--- src/rtl/dsp_mac_sequencer.sv ---
// dsp_mac_sequencer: drives one DSP slice through an N-tap multiply-accumulate,
// tracking accepted operand pairs through the multiplier pipeline with tags.
module dsp_mac_sequencer #(
    parameter int PIPE_LAT = 2,
    parameter int CNT_W    = 8
) (
    input  logic             clk,
    input  logic             rst_n,
    input  logic             start,
    input  logic [CNT_W-1:0] len,
    input  logic             bias_en,
    input  logic             abort,
    output logic             busy,
    input  logic             in_valid,
    output logic             in_ready,
    output logic             ceab,
    output logic             cep,
    output logic [7:0]       op_mode,
    output logic             result_valid,
    output logic [CNT_W-1:0] cnt
);
    typedef enum logic [1:0] {IDLE, RUN, DRAIN, DONE} state_t;
    state_t state, state_nxt;
    logic [CNT_W-1:0] len_q;
    logic bias_q;
    // tag = {valid, first, last}; entry PIPE_LAT-1 lines up with the M output
    logic [2:0] pipe [PIPE_LAT];
    logic [2:0] tag_in, tag_out;
    logic is_last;
    assign tag_out = pipe[PIPE_LAT-1];
    assign is_last = cnt == len_q - CNT_W'(1);
    assign busy    = state != IDLE;
    assign ceab    = in_valid && in_ready;
    assign tag_in  = ceab ? {1'b1, cnt == '0, is_last} : 3'b000;
    always_comb begin
        state_nxt    = state;
        in_ready     = 1'b0;
        cep          = 1'b0;
        op_mode      = 8'h00;
        result_valid = 1'b0;
        case (state)
            IDLE: if (start) begin
                state_nxt = (len == '0) ? DONE : RUN;
                cep       = len == '0;
                op_mode   = (len == '0 && bias_en) ? 8'h0C : 8'h00;
            end
            RUN, DRAIN: begin
                in_ready = state == RUN && cnt < len_q;
                cep      = tag_out[2];
                op_mode  = (tag_out[2] && tag_out[1]) ? (bias_q ? 8'h0D : 8'h01) : 8'h09;
                if (state == RUN && in_valid && cnt < len_q && is_last)
                    state_nxt = DRAIN;
                if (state == DRAIN && tag_out[2] && tag_out[0])
                    state_nxt = DONE;
            end
            DONE: begin
                result_valid = 1'b1;
                state_nxt    = IDLE;
            end
        endcase
        if (abort) begin
            state_nxt = IDLE;
            cep       = 1'b0;
            in_ready  = 1'b0;
        end
    end
    always_ff @(posedge clk or negedge rst_n) begin
        if (!rst_n) begin
            state  <= IDLE;
            cnt    <= '0;
            len_q  <= '0;
            bias_q <= 1'b0;
            for (int i = 0; i < PIPE_LAT; i++) pipe[i] <= 3'b000;
        end else begin
            state <= state_nxt;
            if (state == IDLE && start) begin
                len_q  <= len;
                bias_q <= bias_en;
                cnt    <= '0;
            end else if (ceab) begin
                cnt <= cnt + CNT_W'(1);
            end
            for (int i = PIPE_LAT - 1; i > 0; i--) pipe[i] <= abort ? 3'b000 : pipe[i-1];
            pipe[0] <= abort ? 3'b000 : tag_in;
        end
    end
endmodule
--- config.mk ---
export PLATFORM = asap7
export DESIGN_NAME = dsp_mac_sequencer
export DESIGN_NICKNAME = d
export VERILOG_FILES = /design/src/rtl/dsp_mac_sequencer.sv
export SDC_FILE = /design/constraint.sdc
export NUM_CORES = 1
export LEC_CHECK = 0
export ABC_AREA = 1
export CAP_MARGIN = 20
export CORE_ASPECT_RATIO = 1.1
export CORE_MARGIN = 0.75
export CORE_UTILIZATION = 55
export CORNER = BC
export CTS_CLUSTER_SIZE = 24
export DETAILED_ROUTE_END_ITERATION = 6
export DONT_BUFFER_PORTS = 1
export MAX_ROUTING_LAYER = M5
export PLACE_DENSITY = 0.76
export SLEW_MARGIN = 20
export SYNTH_ARGS = -nofsm -noshare
export SYNTH_HDL_FRONTEND = slang
export SYNTH_SLANG_ARGS = --single-unit
--- constraint.sdc ---
# times in ps, capacitances in fF
create_clock -name clk -period 230 [get_ports clk]
set_clock_uncertainty 20 [all_clocks]
set_input_delay 23 -clock clk [delete_from_list [all_inputs] [get_ports clk]]
set_output_delay 23 -clock clk [all_outputs]
set_load 10 [all_outputs]
==> metrics.md, run 1 <==
| Metric | Value |
|---|---|
| Run status | `finished with violations` |
| Failing checks | `negative setup slack` |
| CP most frequent cell | `OAI21x1` |
| Commonest cells after routing, fill and taps aside | `BUFx2, BUFx3, NOR2x1` |
| Share of post-route cells with drive strength above 1 | `between 40% and 50%` |
| Max frequency | `around 3800 MHz` |
| Crit-path cells | `BUFx3, XNOR2x2, OAI21x1, OAI21x1, NOR2x1, AND3x4, BUFx6f` |
| Worst reg2reg startpoint | `len_q[7]` |
| Relative slew margins | `between 70% and 80%` |
| Most used flip-flop cell after synthesis | `DFFASRHQNx1` |
| CP max FO | `3` |
| DP Wirelength | `roughly 470 um` |
| Xor and xnor area share after synthesis | `under 10%` |
| Routed vias/inst | `between 5 and 6` |
| Max-cap violations | `0` |
| WHS Path Cells | `5` |
| M4 layer wire length in the routed design | `41 um` |
| Power density cells | `34,200 nW/um^2` |
| CTS root buffer | `BUFx2` |
| Core area | `~56 um^2` |
| Worst Setup Start Kind | `flip-flop` |
| Num CTS Buffers | `3` |
| Complex-gate fraction of the synthesized area | `about 17%` |
| Die Area | `about 80 um^2` |
| Max incr delay on CP | `58 ps` |
| Placed instance count | `between 300 and 400` |
| Count of different cell masters after synthesis | `30` |
| Hold crit path type | `input port to flip-flop` |
| Origin of the worst setup path | `len_q[7]` |
| Fraction of registers with async set/reset | `between 90% and 100%` |
| CP required | `between 150 and 200 ps` |
| Worst reg2reg endpoint | `cnt[2]` |
| First-pass GRT wire length | `approximately 1200 um` |
| Ant. Diodes | `0` |
| Vias | `between 2,000 and 3,000` |
| Setup violators final | `13` |
| H-tree Lvls | `1` |
| Setup slack, reg-to-reg | `-24 ps` |
| RSZ-0062 raised after global routing | `true` |
| WS Path Type | `flip-flop to output pin` |
| Starting Density | `between 50% and 60%` |
| Total Nets Final | `425` |
| Cells after Synth | `roughly 260` |
| Simple-Gate Fraction of Synth Area | `34.7%` |
| Clock slew at reported path FFs | `around 36 ps` |
| Crit path DAT | `between 200 and 250 ps` |
| Drt first pass iters | `2` |
| Critical path's slowest cell | `DFFASRHQNx1` |
| Clk sink count | `25` |
| Total power | `1580 uW` |
| Synth Register Bits | `25` |
| Total I/O pin count | `35` |
| Chip Width | `8.72 um` |
| Area share of the largest cell type after synthesis | `30.0%` |
| Global route total overflow | `0` |
| Vias in the first global route | `about 2,700` |
| Critical path endpoint category | `output pin` |
| Util after Layout | `~82%` |
| Routed wire per std cell | `approximately 1.6 um` |
| Synth area leader | `DFFASRHQNx1` |
| Initial DRC count | `32` |
| Combinational family with the most area after synthesis | `simple AND/OR/NAND/NOR gates` |
| Total Neg Setup Slack | `-214 ps` |
| Placement Cell Area | `~37 um^2` |
| Avg Cell Area, Syn | `around 0.12 um^2` |
| CTS tree | `done` |
| Crit path max-delay family | `flip-flops` |
| Layout Cell Area excl Fill | `between 40 and 50 um^2` |
| Worst slew pin tran | `89.1 ps` |
| Post-route ant nets | `0` |
| Area grow syn2layout | `46.4%` |
| Die Y | `~9.4 um` |
| Part of the Yosys area used for sequential elements | `between 30% and 40%` |
| Commonest non-fill, non-tap cell in the layout | `BUFx2` |
| M2 Routed Length | `between 200 and 250 um` |
| Worst hold start | `abort` |
| Top cells by area, synth | `DFFASRHQNx1, NOR2x1, NAND2x1` |
| Post-route insts no fill | `around 470` |
| # DRC | `0` |
| Row cnt | `29` |
| Static Leak | `approximately 0.029 uW` |
| Port Buffers | `0` |
| Period utilization | `113%` |
| Clk buf depth | `2` |
| Adder-cell share of the synthesized area | `0%` |
| Ys Warns | `1` |
| Min-Delay Endpoint | `tag_out[0]` |
| VDD IR-drop max | `about 8.3 mV` |
| Routability cong. | `around 0.63` |
| Total track usage | `15.0%` |
| Post-route setup slack | `-30.7 ps` |
| Slew Limit Fails | `0` |
| Total routed wirelength | `about 740 um` |
| CP bufs+invs | `2` |
| Largest net degree at the start of global routing | `26` |
| Fin crit period | `261 ps` |
| Clock insertion delay at the later pin of the skew report | `39 ps` |
| M3 WL post-DR | `439 um` |
| Final hold violation count | `0` |
| Post-Syn Area | `between 30 and 40 um^2` |
| R2R depth | `12` |
==> cell usage after synthesis (all sizes together), types with 5 or more instances <==
| cell | count |
|---|---|
| AND2 | 8 |
| AO21 | 16 |
| AOI21 | 11 |
| BUF | 20 |
| DFFASRHQN | 25 |
| INV | 34 |
| NAND2 | 37 |
| NOR2 | 50 |
| OAI21 | 18 |
| XNOR2 | 5 |
| XOR2 | 10 |
==> layout make-up <==
cell class,instances,area [um^2]
clock buffer,3,0.219
clock inverter,1,0.0875
fill,248,10.0
inverter,34,1.75
multi-input combinational,180,20.1
sequential,25,9.48
tap,58,1.69
tie,30,1.31
timing repair buffer,137,11.6
==> layer usage <==
metal  vias up  global-route usage, %  share of wire [%]
M6           0                      -                  0
M4          25                   1.94                5.5
M1        1072                      -                  -
M5           0                   2.16                2.8
M3         119                   29.1                 59
M2        1438                   21.5                 32
M7           -                      -                  0
==> worst max path at each step <==
stage | endpoint | slack, ps | cells past startpoint
floorplan | cnt[1] | -24 | 10
global placement | ceab | -3 | 8
detailed placement | ceab | -5 | 8
CTS | in_ready | -26 | 8
global route | in_ready | -37 | 8
finish | ceab | -31 | 7
==> worst register-to-register path: stages, from the launching register on <==
cell and delay, ps:
DFFASRHQNx1 58, BUFx3 21, XNOR2x2 22, OAI21x1 14, NOR2x2 11, NOR2x2 9, NAND2x2 13, NOR2x2 11
BUFx3 15, AOI21x1 9, BUFx6f 21, NAND2x2 9, OAI21x1 6
==> kinds of logic (layout without fill, tap and decap cells) <==
| logic type | count (synthesis) | in the layout |
|---|---|---|
| flops | 25 | 25 |
| compound gates | 50 | 50 |
| other cells | 2 | 30 |
| simple gates | 115 | 115 |
| xor+xnor | 15 | 15 |
| buf+inv | 54 | 175 |
==> repair_timing <==
| action | in CTS | in global routing |
|---|---|---|
| hold endpoints to repair | 50 | 2 |
| gates resized for setup | 21 | 7 |
| setup buffers | 26 | 2 |
| setup endpoints to repair | 15 | 17 |
| hold buffers | 66 | 3 |
| pin swaps | 23 | 12 |
==> report_power, final <==
part	total, uW	leakage (uW)	switching (uW)	internal, uW
registers	245	0.00266	47.9	197
logic	1260	0.0262	679	578
clock network	78.8	0.000196	57.6	21.2
==> sequential cells by signal, summed over array words and instances (netlist names) <==
register	cells
cnt	8
state	2
len_q	8
bias_q	1
tag_out	3
pipe	3
==> metrics by stage <==
| step | hold slack (ps) | setup WS (ps) |
|---|---|---|
| floorplan | -13.9 | -23.9 |
| global placement | -13.0 | -2.70 |
| detailed placement | -13.1 | -5.20 |
| CTS | 0.649 | -26.4 |
| global route | -0.0133 | -37.2 |
| finish | 1.24 | -30.7 |
(Power assumes the default switching activity.)
==> run 2, diff against run 1 <==
CORE_UTILIZATION = 30   (was 55)
PLACE_DENSITY = unset   (was 0.76)
==> run 2 against run 1 <==
  * Worst setup slack better by 2.1 ps
  * Count of clock-buffer cells in the layout is 1 higher
  * Register-to-register slack better by 2 ps
  * Sequential share of layout area is 0.46 points higher
  * The flow finishes with violations (negative hold slack, negative setup slack)
  * Utilization is 38 points lower
  * Combinational power is 3% lower
  * First-iteration DRC count is 19% higher
  * Wire length is 16% lower
==> metrics.md, run 2 (synthesis results as in run 1) <==
| Metric | Value |
|---|---|
| CP max FO | `4` |
| H-tree Lvls | `1` |
| DP Worst Slack | `-2.55 ps` |
| Run status | `finished with violations` |
| Total routed wirelength | `628 um` |
| CTS tree | `done` |
| Vias | `roughly 2,400` |
| Share of post-route cells with drive strength above 1 | `between 40% and 50%` |
| Vias in the first global route | `2,295` |
| Routed vias/inst | `between 5 and 6` |
| Worst slew pin tran | `between 70 and 80 ps` |
| Die Area | `138 um^2` |
| Max-cap violations | `0` |
| Failing checks | `negative hold slack, negative setup slack` |
| Ant. Diodes | `0` |
| Crit-path cells | `XOR2x2, NOR2x1, NAND2x1, NOR2x1, NOR2x1, AND3x4, BUFx12f` |
| DP Wirelength | `roughly 500 um` |
| Commonest non-fill, non-tap cell in the layout | `BUFx3` |
| Total track usage | `7.52%` |
| Drt first pass iters | `2` |
| Initial DRC count | `38` |
| Setup violators final | `13` |
| Post-route ant nets | `0` |
| # DRC | `0` |
| Total I/O pin count | `35` |
| Core area | `between 100 and 150 um^2` |
| CTS Hold Bufs | `51` |
| Starting Density | `between 30% and 40%` |
| CP bufs+invs | `1` |
| Final-layout fill cell count | `roughly 530` |
| Port Buffers | `0` |
| Routed wire per std cell | `approximately 1.3 um` |
| Area grow syn2layout | `43.2%` |
| Clk buf depth | `2` |
| Routability cong. | `between 0.5 and 0.6` |
| Fin crit period | `about 260 ps` |
| RSZ-0062 raised after global routing | `true` |
| CP most frequent cell | `NOR2x1` |
| Global route total overflow | `0` |
| Clock slew at reported path FFs | `33 ps` |
| Critical path endpoint category | `output pin` |
| Crit path max-delay family | `simple AND/OR/NAND/NOR gates` |
| Power density cells | `between 30,000 and 40,000 nW/um^2` |
| Row cnt | `39` |
| Hold crit path type | `input port to flip-flop` |
| VDD IR-drop max | `roughly 11 mV` |
| Total Nets Final | `around 400` |
| Largest net degree at the start of global routing | `26` |
| First-pass GRT wire length | `1020 um` |
| Final hold violation count | `8` |
| Die Y | `roughly 12 um` |
| Relative slew margins | `between 70% and 80%` |
| Post-route setup slack | `-28.6 ps` |
| Slew Limit Fails | `0` |
| Max incr delay on CP | `58 ps` |
| Hold_ws | `-27.3 ps` |
| Biggest regs | `cnt (8), len_q (8)` |
| Clock insertion delay at the later pin of the skew report | `between 30 and 40 ps` |
| Max frequency | `a little under 4000 MHz` |
| CP required | `about 190 ps` |
| Util after Layout | `43.9%` |
| Clk sink count | `25` |
| Static Leak | `between 0.02 and 0.03 uW` |
| Critical path's slowest cell | `DFFASRHQNx1` |
| Chip Width | `~11 um` |
| Worst Setup Start Kind | `flip-flop` |
| CTS root buffer | `BUFx2` |
| WS Path Type | `flip-flop to output pin` |
| Crit path DAT | `roughly 220 ps` |
| Period utilization | `112%` |
| Commonest cells after routing, fill and taps aside | `BUFx3, BUFx2, NOR2x1, NAND2x1` |
| Num CTS Buffers | `3` |
run 2: what timing repair did:
item | 4_1_cts | 5_1_grt
gates resized for setup | 15 | 5
setup buffers | 10 | 10
endpoints found under the hold margin | 50 | 8
pin swaps | 17 | 6
endpoints found under the setup margin | 11 | 16
run 2: per-stage QoR:
step | TNS [ps] | hold WS [ps] | cell area, um^2 | std cells | total power (uW)
detailed placement | -2.55 | -13.4 | 38.2 | 393 | 1300
floorplan | -132 | -13.9 | 33.1 | 289 | 1080
CTS | -190 | -26.9 | 44.1 | 458 | 1520
finish | -201 | -27.3 | 45.2 | 468 | 1560
global placement | -0.107 | -13.2 | 38.2 | 393 | 1290
global route | -315 | -29.7 | 45.2 | 468 | 1630
run 2: power by group:
part	leakage, uW	switching [uW]	internal [uW]
registers	0.00266	45.4	197
clock network	0.000359	52.3	47.6
logic	0.0248	651	571
total	0.0278	748	816
run 2: path summary, 6_finish.rpt:
kind	start	cells after the start	end	slack (ps)
worst max-delay path	len_q[7]	7	ceab	-29
worst min-delay path	in_valid	3	cnt[5]	-27
worst max register to register	len_q[7]	12	cnt[1]	-22
worst min register to register	pipe[5]	2	tag_out[2]	26
max in group asynchronous	rst_n	4	cnt[3]	163
min in group asynchronous	rst_n	4	cnt[7]	7
run 2: cell type report:
type	count	area [um^2]	share of cell area, %
Tap cell	78	2.27	5.03
Multi-Input combinational cell	180	19.7	43.6
Sequential cell	25	9.48	21.0
Timing Repair Buffer	117	10.2	22.7
Clock buffer	4	0.452	1.00
Tie cell	30	1.31	2.90
Inverter	34	1.72	3.81
run 2: worst reg2reg max path, stage delays in order, from the launching register on:
cell and delay, ps:
DFFASRHQNx1 58, BUFx3 20, XNOR2x2 22, OAI21x1 14, NOR2x2 11, NOR2x2 9, NAND2x2 11, NOR2x2 12
BUFx6f 16, AOI21x1 10, BUFx6f 21, NAND2x2 11, OAI21x1 6
run 2: metal layers:
metal  up-vias  global-route usage [%]  wire length, um
M1        1032                       -                -
M2        1310                    13.1              257
M3          78                    12.2              321
M4          21                    1.55               37
M5           0                    1.03               12
M6           0                       -                0
M7           -                       -                0
